<file path="src/rtl/ready_board_if.sv">
// Rename-to-scoreboard bundle: per-lane source/dest tags, writeback wake ports,
// flush, and the per-source readiness returned to dispatch.
interface ready_board_if #(
    parameter int unsigned LANES  = 4,
    parameter int unsigned WAKE_N = 4,
    parameter int unsigned PREG_W = 6
);
    logic [LANES-1:0][PREG_W-1:0]  prj;
    logic [LANES-1:0][PREG_W-1:0]  prk;
    logic [LANES-1:0][PREG_W-1:0]  prd;
    logic [LANES-1:0]              rd_valid;
    logic [LANES-1:0]              rename_en;
    logic [WAKE_N-1:0]             wake_valid;
    logic [WAKE_N-1:0][PREG_W-1:0] wake_preg;
    logic                          predict_fail;
    logic [LANES-1:0]              prj_ready;
    logic [LANES-1:0]              prk_ready;

    modport master (
        output prj, prk, prd, rd_valid, rename_en, wake_valid, wake_preg, predict_fail,
        input  prj_ready, prk_ready
    );

    modport slave (
        input  prj, prk, prd, rd_valid, rename_en, wake_valid, wake_preg, predict_fail,
        output prj_ready, prk_ready
    );
endinterface

</file>
<file path="src/rtl/ready_board.sv">
// Physical-register busy scoreboard: allocations set busy, writebacks clear it,
// mispredict clears all; lookups are combinational with intra-group and wake bypass.
module ready_board #(
    parameter int unsigned PREG_NUM = 64,
    parameter int unsigned PREG_W   = 6,
    parameter int unsigned LANES    = 4,
    parameter int unsigned WAKE_N   = 4
) (
    input logic           clock,
    input logic           reset,
    ready_board_if.slave  io
);

    logic [PREG_NUM-1:0] busy_q;
    logic [PREG_NUM-1:0] busy_d;
    logic [LANES-1:0]    alloc_c;
    logic [LANES-1:0]    prj_ready_c;
    logic [LANES-1:0]    prk_ready_c;

    // p0 never counts as an allocation; it is architectural r0
    always_comb begin
        alloc_c = '0;
        for (int i = 0; i < int'(LANES); i++) begin
            alloc_c[i] = io.rename_en[i] & io.rd_valid[i] & (io.prd[i] != '0);
        end
    end

    // Priority: flush > alloc > wake; a same-tag wake belongs to an older mapping
    always_comb begin
        busy_d = busy_q;
        for (int k = 0; k < int'(WAKE_N); k++) begin
            if (io.wake_valid[k]) begin
                busy_d[io.wake_preg[k]] = 1'b0;
            end
        end
        for (int i = 0; i < int'(LANES); i++) begin
            if (alloc_c[i]) begin
                busy_d[io.prd[i]] = 1'b1;
            end
        end
        busy_d[0] = 1'b0;
        if (io.predict_fail) begin
            busy_d = '0;
        end
    end

    always_ff @(posedge clock or posedge reset) begin
        if (reset) begin
            busy_q <= '0;
        end else begin
            busy_q <= busy_d;
        end
    end

    // Older lane's fresh destination hides both the wake bypass and stale state
    function automatic logic tag_ready(
        input logic [PREG_W-1:0]             tag,
        input int                            lane,
        input logic [LANES-1:0]              alloc,
        input logic [LANES-1:0][PREG_W-1:0]  prd,
        input logic [WAKE_N-1:0]             wake_valid,
        input logic [WAKE_N-1:0][PREG_W-1:0] wake_preg,
        input logic [PREG_NUM-1:0]           busy
    );
        logic hazard;
        logic bypass;
        hazard = 1'b0;
        bypass = 1'b0;
        for (int j = 0; j < int'(LANES); j++) begin
            if ((j < lane) && alloc[j] && (prd[j] == tag)) begin
                hazard = 1'b1;
            end
        end
        for (int k = 0; k < int'(WAKE_N); k++) begin
            if (wake_valid[k] && (wake_preg[k] == tag)) begin
                bypass = 1'b1;
            end
        end
        if (tag == '0) begin
            return 1'b1;
        end else if (hazard) begin
            return 1'b0;
        end else if (bypass) begin
            return 1'b1;
        end
        return ~busy[tag];
    endfunction

    always_comb begin
        prj_ready_c = '0;
        prk_ready_c = '0;
        for (int i = 0; i < int'(LANES); i++) begin
            prj_ready_c[i] = tag_ready(io.prj[i], i, alloc_c, io.prd,
                                       io.wake_valid, io.wake_preg, busy_q);
            prk_ready_c[i] = tag_ready(io.prk[i], i, alloc_c, io.prd,
                                       io.wake_valid, io.wake_preg, busy_q);
        end
    end

    assign io.prj_ready = prj_ready_c;
    assign io.prk_ready = prk_ready_c;

endmodule

</file>
<file path="src/flat_wrapper.sv">
// flat-port wrapper written by rule: the top's interface ports become plain ports
module ready_board_flat 
#(
    parameter int unsigned PREG_NUM = 64,
    parameter int unsigned PREG_W   = 6,
    parameter int unsigned LANES    = 4,
    parameter int unsigned WAKE_N   = 4
)
  (clock, reset, io_prj, io_prk, io_prd, io_rd_valid, io_rename_en, io_wake_valid, io_wake_preg, io_predict_fail, io_prj_ready, io_prk_ready);
  ready_board_if #(.LANES(LANES), .WAKE_N(WAKE_N), .PREG_W(PREG_W)) io_i ();
  input logic clock;
  input logic reset;
  input wire logic [$bits(io_i.prj)-1:0] io_prj;
  input wire logic [$bits(io_i.prk)-1:0] io_prk;
  input wire logic [$bits(io_i.prd)-1:0] io_prd;
  input wire logic [$bits(io_i.rd_valid)-1:0] io_rd_valid;
  input wire logic [$bits(io_i.rename_en)-1:0] io_rename_en;
  input wire logic [$bits(io_i.wake_valid)-1:0] io_wake_valid;
  input wire logic [$bits(io_i.wake_preg)-1:0] io_wake_preg;
  input wire logic [$bits(io_i.predict_fail)-1:0] io_predict_fail;
  output wire logic [$bits(io_i.prj_ready)-1:0] io_prj_ready;
  output wire logic [$bits(io_i.prk_ready)-1:0] io_prk_ready;
  assign io_i.prj = io_prj;
  assign io_i.prk = io_prk;
  assign io_i.prd = io_prd;
  assign io_i.rd_valid = io_rd_valid;
  assign io_i.rename_en = io_rename_en;
  assign io_i.wake_valid = io_wake_valid;
  assign io_i.wake_preg = io_wake_preg;
  assign io_i.predict_fail = io_predict_fail;
  assign io_prj_ready = io_i.prj_ready;
  assign io_prk_ready = io_i.prk_ready;
  ready_board #(.PREG_NUM(PREG_NUM), .PREG_W(PREG_W), .LANES(LANES), .WAKE_N(WAKE_N)) u_core (.clock(clock), .reset(reset), .io(io_i));
endmodule
</file>
<file path="config.mk">
export PLATFORM = ihp-sg13g2
export DESIGN_NAME = ready_board_flat
export DESIGN_NICKNAME = d
export VERILOG_FILES = /design/src/rtl/ready_board_if.sv /design/src/rtl/ready_board.sv /design/src/flat_wrapper.sv
export SDC_FILE = /design/constraint.sdc
export NUM_CORES = 1
export LEC_CHECK = 0
export ABC_CLOCK_PERIOD_IN_PS = 4900
export BUFFER_PORTS_ARGS = -buffer_cell sg13g2_buf_2
export CAP_MARGIN = 0
export CORE_MARGIN = 18
export CORE_UTILIZATION = 45
export DETAILED_ROUTE_END_ITERATION = 12
export GPL_ROUTABILITY_DRIVEN = 1
export PLACE_DENSITY = 0.64
export SYNTH_ARGS = -nofsm -noshare
export SYNTH_HDL_FRONTEND = slang
export SYNTH_SLANG_ARGS = --single-unit
</file>
<file path="constraint.sdc">
create_clock -name clock -period 4.9 [get_ports clock]
set_input_delay 0.98 -clock clock [delete_from_list [all_inputs] [get_ports clock]]
set_output_delay 0.98 -clock clock [all_outputs]
set_load 0.05 [all_outputs]
</file>
==> flow_metrics.py, run 1 <==
metrics = {
    "cts": {
        "postCtsHoldBufs": 0,
        "cts_sinks": 63,
        "post-cts-setup-buffer-count": 0,
        "cts_resized": 0,
        "clk_path_buf_depth": 2,
        "root_buffer": "buf_8",
        "numCtsBuffers": 17,
        "h-tree-depth": 4,
        "clk_latency_ns": 0.30,
        "cts_tree": "built",
        "cts.clk_slew.worst_paths_ns": 0.03,
    },
    "global_routing": {
        "grt_pass1_vias": 15800,
        "antenna_found_initial": 0,
        "grt_pass1_wl_microns": 128000,
        "overflow": 0,
        "grt_max_degree": 17,
        "grt_util_all_layers_pct": 14.3,
    },
    "placed_design": {
        "place_area_sq_mm": 0.0255,
        "hpwl_microns": 70300,
        "portBuffers": 118,
        "gp_congestion": 0.608,
        "dp_worst_setup_slack_ns": 1.27,
    },
    "worst_hold_path": {
        "hp-start": "u_core.busy_q[37]",
        "hold_path.class": "reg -> reg",
        "hold_depth": 2,
    },
    "power_and_ir_drop": {
        "p_total_w": 0.00203,
        "clkPwrFrac_pct": 33.2,
        "powerDensity_mw_per_mm2": 77.3,
        "combPwrFrac_pct": 31.7,
        "p_sw_share_pct": 27.4,
        "switching_power_w": 0.000556,
        "seq_power_share_pct": 35.1,
        "p_leak_nw": 2260,
        "ir_drop_mv": 3.11,
        "internal_power_w": 0.00147,
    },
    "logic_synthesis": {
        "synth_flop_cell": "dfrbpq_1",
        "synth.net_count": 2131,
        "synth_seq_cells": 63,
        "syn-cell-area_sq_mm": 0.0277,
        "synth_most_common_cell": "buf_2",
        "ys_types": 38,
        "yosys-top-cells-count": "buf_2 (203), nor2_1 (198), xor2_1 (137)",
        "ys_seq_area_share_pct": 11.1,
        "synth.area.top_cells": "mux4_1 (14%), dfrbpq_1 (11%), xor2_1 (7.2%), xnor2_1 (6.7%), buf_2 (6.6%)",
        "avgSynthCellArea_sq_um": 13.7,
        "synth_top_area_share_pct": 14.4,
        "yosys_warnings": 1,
        "synthCells": 2020,
        "synth_top_cell_by_area": "mux4_1",
    },
    "critical_path": {
        "endpoint_kind": "output pin",
        "slowest_stage": "buf_1",
        "cp.arrival_ns": 2.66,
        "cp-startpoint": "io_prj[0]",
        "ff2ff_path_depth": 3,
        "crit_chain": "buf_2 -> buf_1 -> buf_1 -> mux2_1 -> nand2_1 -> o21ai_1 -> mux4_1 -> or3_1 -> nand4_1 -> buf_2",
        "cp.required_ns": 3.92,
        "critPathBufInv": 4,
        "slowest_delay_ns": 0.35,
        "cp.depth": 10,
        "crit_path_start_kind": "input pin",
        "critical_path.max_fanout": 8,
        "reg2reg_from": "u_core.busy_q[1]",
        "cp_top_family": "buffers and inverters",
        "worstSetupPathType": "in -> out",
    },
    "drt": {
        "ant_nets": 0,
        "drt-initial-drc-count": 1934,
        "vias_per_cell": 8.32,
        "drc": 0,
        "wl_microns": 90500,
        "num_vias": 16700,
        "wl_per_cell_microns": 45.1,
        "drt_pre_antenna_iters": 6,
    },
    "finish": {
        "top_register": "u_core.busy_q",
        "diodes": 0,
        "multi_input_area_sq_mm": 0.0195,
        "num-fill-cells": 3853,
        "fin_util_pct": 43.2,
        "area_growth_pct": -5.17,
        "drive_gt1_share_pct": 8.02,
        "top_regs": "u_core.busy_q (63)",
        "largest_register_ff_count": 63,
        "regArea_sq_mm": 0.00309,
        "fin_area_sq_mm": 0.0263,
        "nets": 2119,
    },
    "sta": {
        "final-setup-viol-count": 0,
        "finalWorstSetupSlack_ns": 1.26,
        "rsz0062_at_grt": "false",
        "finalSetupTns_ns": 0,
        "finClkSkew_ns": 0,
        "hold_viol_final": 0,
        "slew_headroom_pct": 63.5,
        "timing.final.crit_share_pct": 74.4,
        "drv_fanout": 1,
        "slew_viol_final": 0,
        "min_period_ns": 3.64,
        "worst_slew_pin_slew_ns": 0.915,
        "clock.fmax_mhz": 274,
    },
    "floorplan": {
        "core_area_sq_mm": 0.0609,
        "rows": 65,
        "num_tap_cells": 0,
        "fp.dieArea_sq_mm": 0.0807,
        "die_width_microns": 284,
        "die_h_microns": 284,
        "ios": 119,
        "initial_utilization_pct": 45.5,
    },
    "status": {
        "violations": "fanout limit",
        "status": "finished with violations",
    },
    "flow_run": {
        "drv_cap": 0,
    },
}
==> layout by cell type, fill, tap and decap left out, types with 63 or more instances in the layout <==
| cell | netlist | layout |
|---|---|---|
| nand3_1 | 79 | 79 |
| buf_1 | 37 | 225 |
| nand4_1 | 72 | 72 |
| dfrbpq_1 | 63 | 63 |
| nand2_1 | 93 | 93 |
| mux4_1 | 105 | 105 |
| xor2_1 | 137 | 137 |
| nor4_1 | 104 | 104 |
| a22oi_1 | 131 | 131 |
| nor2_1 | 198 | 198 |
| a21oi_1 | 92 | 92 |
| buf_2 | 203 | 120 |
| xnor2_1 | 127 | 127 |
==> power groups by stage <==
stage          Clock [W]  Sequential, W  Combinational, W
6_report        0.000674       0.000713          0.000644
5_1_grt         0.000702       0.000713          0.000676
4_1_cts         0.000678       0.000713          0.000627
3_5_place_dp           0       0.000719          0.000625
3_3_place_gp           0       0.000719          0.000615
2_1_floorplan          0       0.000714          0.000555
==> tightest hold or removal path, stage by stage (launching register included) <==
cell and delay (ns):
dfrbpq_1 0.17, nand3_1 0.04, a21oi_1 0.05
==> routing by layer <==
layer	global-route usage, %	wire length [microns]	share of wire, %
Metal2	31.3	35700	39
Metal3	24.2	42000	46
Metal4	1.66	10600	12
Metal5	0.724	2260	2.5
==> cells by family after synthesis <==
group | after synthesis | synth area share, %
flip-flops | 63 | 11.1
multiplexers | 166 | 18.4
XOR/XNOR | 264 | 13.8
buffers and inverters | 419 | 18.6
AO/OA/AOI/OAI | 297 | 11.2
AND/OR/NAND/NOR | 811 | 26.9
==> through the flow <==
stage	std cells	hold slack, ns
floorplan	2020	0.358
global placement	1989	0.291
detailed placement	1989	0.295
CTS	2007	0.302
global route	2007	0.323
finish	2007	0.301
==> path summary, 6_finish.rpt <==
check,endpoint,slack (ns)
min in group asynchronous,u_core.busy_q[13],1.04
hold reg to reg,u_core.busy_q[37],0.30
hold / removal,u_core.busy_q[37],0.30
max in group asynchronous,u_core.busy_q[38],3.08
setup / recovery,io_prj_ready[0],1.26
setup reg to reg,u_core.busy_q[1],3.86
==> layout make-up <==
type                    count  share of cell area (%)
clock buffers              17                    2.85
repair buffers            345                    10.4
inverters                  43                   0.891
clock inverters             1                  0.0207
multi-input cells        1538                    74.1
flip-flops and latches     63                    11.7
Note: power is estimated with default switching activity, not from simulation.
==> inputs of run 2 (changes only) <==
ABC_AREA = 1   (was unset)
ABC_CLOCK_PERIOD_IN_PS = 3200   (was 4900)
PLACE_DENSITY = 0.66   (was 0.64)
clock period = 3.2 ns   (was 4.9 ns; I/O delays follow)
==> run 2 against run 1 <==
The run still ends with fanout limit unresolved. Core utilization up 1.4 points. Global-route usage up 4.0 points. First-iteration DRC count rose by 97%. Critical path type unchanged. Worst hold slack better by 0.23 ns. Sequential power up 56%. Area after synthesis is 7.0% higher.
==> flow_metrics.py, run 2 <==
metrics = {
    "sta": {
        "min_period_ns": 2.88,
        "slew_headroom_pct": 63.8,
        "timing.final.crit_share_pct": 89.9,
        "rsz0062_at_grt": "false",
        "finClkSkew_ns": 0,
        "drv_fanout": 1,
        "slew_viol_final": 0,
        "finalWorstSetupSlack_ns": 0.323,
        "final-setup-viol-count": 0,
        "hold_viol_final": 0,
        "finalSetupTns_ns": 0,
        "worst_slew_pin_slew_ns": 0.907,
        "clock.fmax_mhz": 348,
    },
    "global_routing": {
        "grt_pass1_wl_microns": 172000,
        "grt_max_degree": 17,
        "grt_util_all_layers_pct": 18.3,
        "antenna_found_initial": 0,
        "grt_pass1_vias": 20800,
        "overflow": 0,
    },
    "drt": {
        "drt-initial-drc-count": 3803,
        "drt_pre_antenna_iters": 7,
        "dr_wl_metal3_microns": 51700,
        "wl_per_cell_microns": 42.0,
        "wl_microns": 124000,
        "ant_nets": 0,
        "vias_per_cell": 8.08,
        "num_vias": 23800,
        "wl_metal4_microns": 25800,
        "drc": 0,
        "wl_metal2_microns": 40700,
    },
    "logic_synthesis": {
        "synth_seq_cells": 63,
        "yosys_warnings": 1,
        "synth.net_count": 3035,
        "synth_flop_cell": "dfrbpq_1",
        "ys_types": 36,
        "ys_seq_area_share_pct": 10.4,
        "synth.area.top_cells": "nand2_1 (14%), dfrbpq_1 (10%), nand3_1 (8.8%), a21oi_1 (8.4%), o21ai_1 (7.4%)",
        "yosys-top-cells-count": "nand2_1 (560), nand3_1 (289), a21oi_1 (275)",
        "syn-cell-area_sq_mm": 0.0296,
        "synth_top_cell_by_area": "nand2_1",
        "synth_most_common_cell": "nand2_1",
        "synth_top_area_share_pct": 13.7,
        "avgSynthCellArea_sq_um": 10.1,
        "synthCells": 2924,
    },
    "finish": {
        "top_register": "u_core.busy_q",
        "regArea_sq_mm": 0.00309,
        "drive_gt1_share_pct": 9.77,
        "area_growth_pct": -2.29,
        "diodes": 0,
        "multi_input_area_sq_mm": 0.0205,
        "layout_commonest_cell": "nand2_1",
        "num-fill-cells": 4313,
        "top_regs": "u_core.busy_q (63)",
        "nets": 3061,
        "largest_register_ff_count": 63,
        "final_cell_mix": "nand2_1 (560), nand3_1 (289), a21oi_1 (275)",
    },
    "critical_path": {
        "worstSetupPathType": "in -> out",
        "cp.required_ns": 2.56,
        "slowest_stage": "buf_1",
        "critical_path.max_fanout": 8,
        "slowest_delay_ns": 0.23,
        "crit_path_start_kind": "input pin",
        "endpoint_kind": "output pin",
        "reg2reg_from": "u_core.busy_q[3]",
        "crit_chain": "buf_2 -> buf_1 -> inv_1 -> buf_1 -> o21ai_1 -> nor3_1 -> nand2_1 -> nand3_1 -> nor2_1 -> nand3_1 -> nor2_1 -> nor2b_1 -> buf_2",
        "cp-startpoint": "io_prk[6]",
        "cp.arrival_ns": 2.24,
    },
    "cts": {
        "clk_path_buf_depth": 2,
        "cts.clk_slew.worst_paths_ns": 0.03,
        "clk_latency_ns": 0.28,
        "root_buffer": "buf_8",
        "post-cts-setup-buffer-count": 0,
        "cts_tree": "built",
        "postCtsHoldBufs": 0,
        "numCtsBuffers": 17,
        "h-tree-depth": 4,
        "cts_resized": 0,
        "cts_sinks": 63,
    },
    "floorplan": {
        "ios": 119,
        "fp.dieArea_sq_mm": 0.0856,
        "initial_utilization_pct": 45.7,
        "die_width_microns": 293,
        "die_h_microns": 293,
        "core_area_sq_mm": 0.0649,
        "rows": 67,
        "num_tap_cells": 0,
    },
    "placed_design": {
        "dp_worst_setup_slack_ns": 0.393,
        "hpwl_microns": 99900,
        "gp_congestion": 0.736,
        "portBuffers": 118,
    },
    "status": {
        "status": "finished with violations",
        "violations": "fanout limit",
    },
    "power_and_ir_drop": {
        "powerDensity_mw_per_mm2": 112,
        "p_leak_nw": 2320,
        "ir_drop_mv": 2.29,
    },
    "worst_hold_path": {
        "hold_path.class": "in -> reg",
        "hp-start": "io_predict_fail",
    },
    "flow_run": {
        "drv_cap": 0,
    },
}
[run 2: changes by cell type after synthesis, moves of 80 or more]
cell	change
nor3_1	+87
nand3_1	+210
nor4_1	-80
inv_1	+142
a21oi_1	+183
xnor2_1	-86
o21ai_1	+201
nand2_1	+467
mux4_1	-105
[run 2: power by group]
part,switching (W),internal [W]
Clock,0.000294,0.000748
Sequential,0.0000241,0.00108
Combinational,0.000782,0.000324
[run 2: path summary, 6_finish.rpt]
kind | end | slack, ns | depth (start not counted)
worst max register to register | u_core.busy_q[3] | 1.71 | 6
worst min register to register | u_core.busy_q[54] | 0.54 | 4
min in group asynchronous | u_core.busy_q[57] | 0.66 | 2
max in group asynchronous | u_core.busy_q[5] | 1.75 | 5
worst min-delay path | u_core.busy_q[52] | 0.53 | 2
worst max-delay path | io_prk_ready[1] | 0.32 | 13
[run 2: routing by layer]
layer / track usage, % / part of all wire, % / up-vias
Metal5: 1.36 / 4.7 / -
Metal4: 6.59 / 21 / 565
Metal3: 28.6 / 42 / 3027
Metal2: 38.1 / 33 / 10400
Metal1: - / - / 9860
[run 2: stage by stage]
| stage | hold slack, ns | utilization, % | cells | area, sq um | power [W] |
|---|---|---|---|---|---|
| floorplan | 0.379 | - | 2924 | 29600 | 0.00191 |
| global placement | 0.533 | 43.4 | 2931 | 28200 | 0.00213 |
| detailed placement | 0.535 | 43.4 | 2931 | 28200 | 0.00216 |
| CTS | 0.505 | 44.6 | 2949 | 29000 | 0.00320 |
| global route | 0.512 | 44.6 | 2949 | 29000 | 0.00335 |
| finish | 0.527 | 44.6 | 2949 | 29000 | 0.00326 |
[run 2: area by class of cell]
cell class,count,area share [%]
sequential,63,10.7
clock buffer,17,2.59
inverter,252,5.47
clock inverter,1,0.0188
multi-input combinational,2237,70.9
timing repair buffer,379,10.3
[run 2: cell families after synthesis]
family          share of synthesized area [%]
simple gates                             40.3
compound gates                           23.3
buf+inv                                  20.3
xor+xnor                                 5.68
flops                                    10.4
[run 2: worst max-delay path, delay by kind of cell]
family                 cells  cell delay, ns
AO/OA/AOI/OAI              1            0.14
buffers and inverters      5            0.84
AND/OR/NAND/NOR            7            0.62
==> inputs of run 3 (changes only) <==
--- a/config.mk
+++ b/config.mk
@@ -16,2 +16,3 @@
 export PLACE_DENSITY = 0.66
+export SKIP_CTS_REPAIR_TIMING = 1
 export SYNTH_ARGS = -nofsm -noshare
==> constraint.sdc (replaced) <==
create_clock -name clock -period 3.2 [get_ports clock]
set_input_delay 0.48 -clock clock [delete_from_list [all_inputs] [get_ports clock]]
set_output_delay 0.48 -clock clock [all_outputs]
set_load 0.05 [all_outputs]
==> run 3 against run 2 <==
The run still ends with fanout limit unresolved. Worst setup slack improved by 0.29 ns. Highest routed layer unchanged. Cell count decreased by 0.61%. First-iteration DRC count decreased by 1.7%. Sequential share of layout area increased by 0.056 points. Fmax increased by 11%.
==> flow_metrics.py, run 3 (synthesis gave the netlist of run 2 again) <==
metrics = {
    "critical_path": {
        "crit_path_start_kind": "input pin",
        "critPathBufInv": 5,
        "slowest_delay_ns": 0.23,
        "endpoint_kind": "output pin",
        "critical_path.max_fanout": 7,
        "reg2reg_from": "u_core.busy_q[9]",
        "r2r_slack_ns": 1.72,
        "cp_top_family": "buffers and inverters",
        "cp.required_ns": 2.72,
        "slowest_stage": "buf_1",
        "crit_chain": "buf_2 -> buf_1 -> buf_1 -> buf_1 -> nor2_1 -> nor4_1 -> nand2_1 -> nand3_1 -> nor2b_1 -> nand2_1 -> nor2b_1 -> nor2b_1 -> buf_2",
        "worstSetupPathType": "in -> out",
        "r2r_end": "u_core.busy_q[9]",
        "ff2ff_path_depth": 6,
        "cp.arrival_ns": 2.11,
    },
    "worst_hold_path": {
        "hold_path.class": "in -> reg",
        "hold_depth": 2,
        "min_to": "u_core.busy_q[35]",
        "hp-start": "io_predict_fail",
    },
    "cts": {
        "cts_sinks": 63,
        "clk_latency_ns": 0.29,
        "clk_path_buf_depth": 2,
        "cts.clk_slew.worst_paths_ns": 0.03,
        "numCtsBuffers": 17,
        "cts_tree": "built",
        "root_buffer": "buf_8",
        "h-tree-depth": 4,
    },
    "finish": {
        "final_cell_mix": "nand2_1 (560), nand3_1 (289), a21oi_1 (275)",
        "fin_util_pct": 44.4,
        "instances_no_fill": 2931,
        "diodes": 0,
        "largest_register_ff_count": 63,
        "area_growth_pct": -2.80,
        "top_register": "u_core.busy_q",
        "top_regs": "u_core.busy_q (63)",
        "nets": 3043,
        "layout_commonest_cell": "nand2_1",
        "drive_gt1_share_pct": 9.55,
    },
    "drt": {
        "wl_metal2_microns": 40200,
        "wl_per_cell_microns": 41.6,
        "num_vias": 23500,
        "drt-initial-drc-count": 3738,
        "wl_metal4_microns": 24700,
        "drt_pre_antenna_iters": 6,
        "vias_per_cell": 8.02,
        "ant_nets": 0,
        "drc": 0,
        "dr_wl_metal3_microns": 51200,
        "wl_microns": 122000,
    },
    "floorplan": {
        "die_h_microns": 293,
        "ios": 119,
        "initial_utilization_pct": 45.7,
        "num_tap_cells": 0,
        "die_width_microns": 293,
        "fp.dieArea_sq_mm": 0.0856,
        "core_area_sq_mm": 0.0649,
        "rows": 67,
    },
    "placed_design": {
        "dp_worst_setup_slack_ns": 0.659,
        "portBuffers": 118,
        "place_inst": 2913,
        "gp_congestion": 0.751,
        "hpwl_microns": 98100,
    },
    "global_routing": {
        "grt_pass1_vias": 20600,
        "grt_pass1_wl_microns": 170000,
        "antenna_found_initial": 0,
        "overflow": 0,
        "grt_max_degree": 17,
        "grt_util_all_layers_pct": 18.1,
    },
    "sta": {
        "finClkSkew_ns": 0,
        "min_period_ns": 2.59,
        "timing.final.crit_share_pct": 80.9,
        "slew_viol_final": 0,
        "hold_viol_final": 0,
        "finalWorstSetupSlack_ns": 0.611,
        "worst_slew_pin_slew_ns": 0.817,
        "rsz0062_at_grt": "false",
        "drv_fanout": 1,
        "finalSetupTns_ns": 0,
        "slew_headroom_pct": 67.4,
        "final-setup-viol-count": 0,
        "holdWs_ns": 0.387,
        "clock.fmax_mhz": 386,
    },
    "power_and_ir_drop": {
        "clkPwrFrac_pct": 32.1,
        "p_sw_share_pct": 33.7,
        "seq_power_share_pct": 34.1,
        "ir_drop_mv": 3.09,
        "switching_power_w": 0.00109,
        "combPwrFrac_pct": 33.9,
        "p_leak_nw": 2330,
        "internal_power_w": 0.00215,
        "powerDensity_mw_per_mm2": 113,
    },
    "status": {
        "violations": "fanout limit",
        "status": "finished with violations",
    },
    "flow_run": {
        "drv_cap": 0,
    },
}
==> run 3: cell count changes in the layout (fill, tap and decap cells not counted), sizes merged <==
cell,change
buf,-18
==> run 3: layer usage <==
metal	global-route usage [%]	share of wire, %
Metal3	28.6	42
Metal2	37.3	33
Metal4	6.26	20
Metal5	1.52	4.8
==> run 3: power by group through the flow <==
| stage | combinational (W) | clock, W | sequential (W) |
|---|---|---|---|
| after floorplan | 0.000812 | 0 | 0.00109 |
| after global placement | 0.00102 | 0 | 0.00111 |
| after detailed placement | 0.00104 | 0 | 0.00111 |
| after CTS | 0.00104 | 0.00104 | 0.00110 |
| after global routing | 0.00116 | 0.00108 | 0.00110 |
| final | 0.00110 | 0.00104 | 0.00111 |
==> run 3: stage by stage <==
| step | power [W] | area [sq um] |
|---|---|---|
| 5_1_grt | 0.00334 | 28800 |
| 3_3_place_gp | 0.00213 | 28100 |
| 3_5_place_dp | 0.00215 | 28100 |
| 6_report | 0.00325 | 28800 |
| 2_1_floorplan | 0.00191 | 29600 |
| 4_1_cts | 0.00319 | 28800 |
==> run 3: how the worst max path moves through the flow <==
stage | from | to | depth (start not counted)
CTS | io_prj[13] | io_prj_ready[2] | 13
global route | io_prj[13] | io_prj_ready[2] | 13
global placement | io_prj[12] | io_prj_ready[2] | 13
floorplan | io_prd[5] | io_prj_ready[3] | 11
detailed placement | io_prj[13] | io_prj_ready[2] | 13
finish | io_prj[13] | io_prj_ready[2] | 13
==> run 3: final cells by class <==
cell class                 instances  area [sq um]
clock inverter                     1          5.44
inverter                         252          1580
fill                            4320         36100
multi-input combinational       2237         20500
timing repair buffer             361          2840
clock buffer                      17           749
sequential                        63          3090
==> run 3: worst reg2reg max path, delay by kind of cell, from the launching register on <==
kind / cells / stage delay, ns
AOI/OAI and AO/OA: 4 / 0.49
buffers and inverters: 1 / 0.28
DFF: 1 / 0.38
and+or+nand+nor: 1 / 0.19
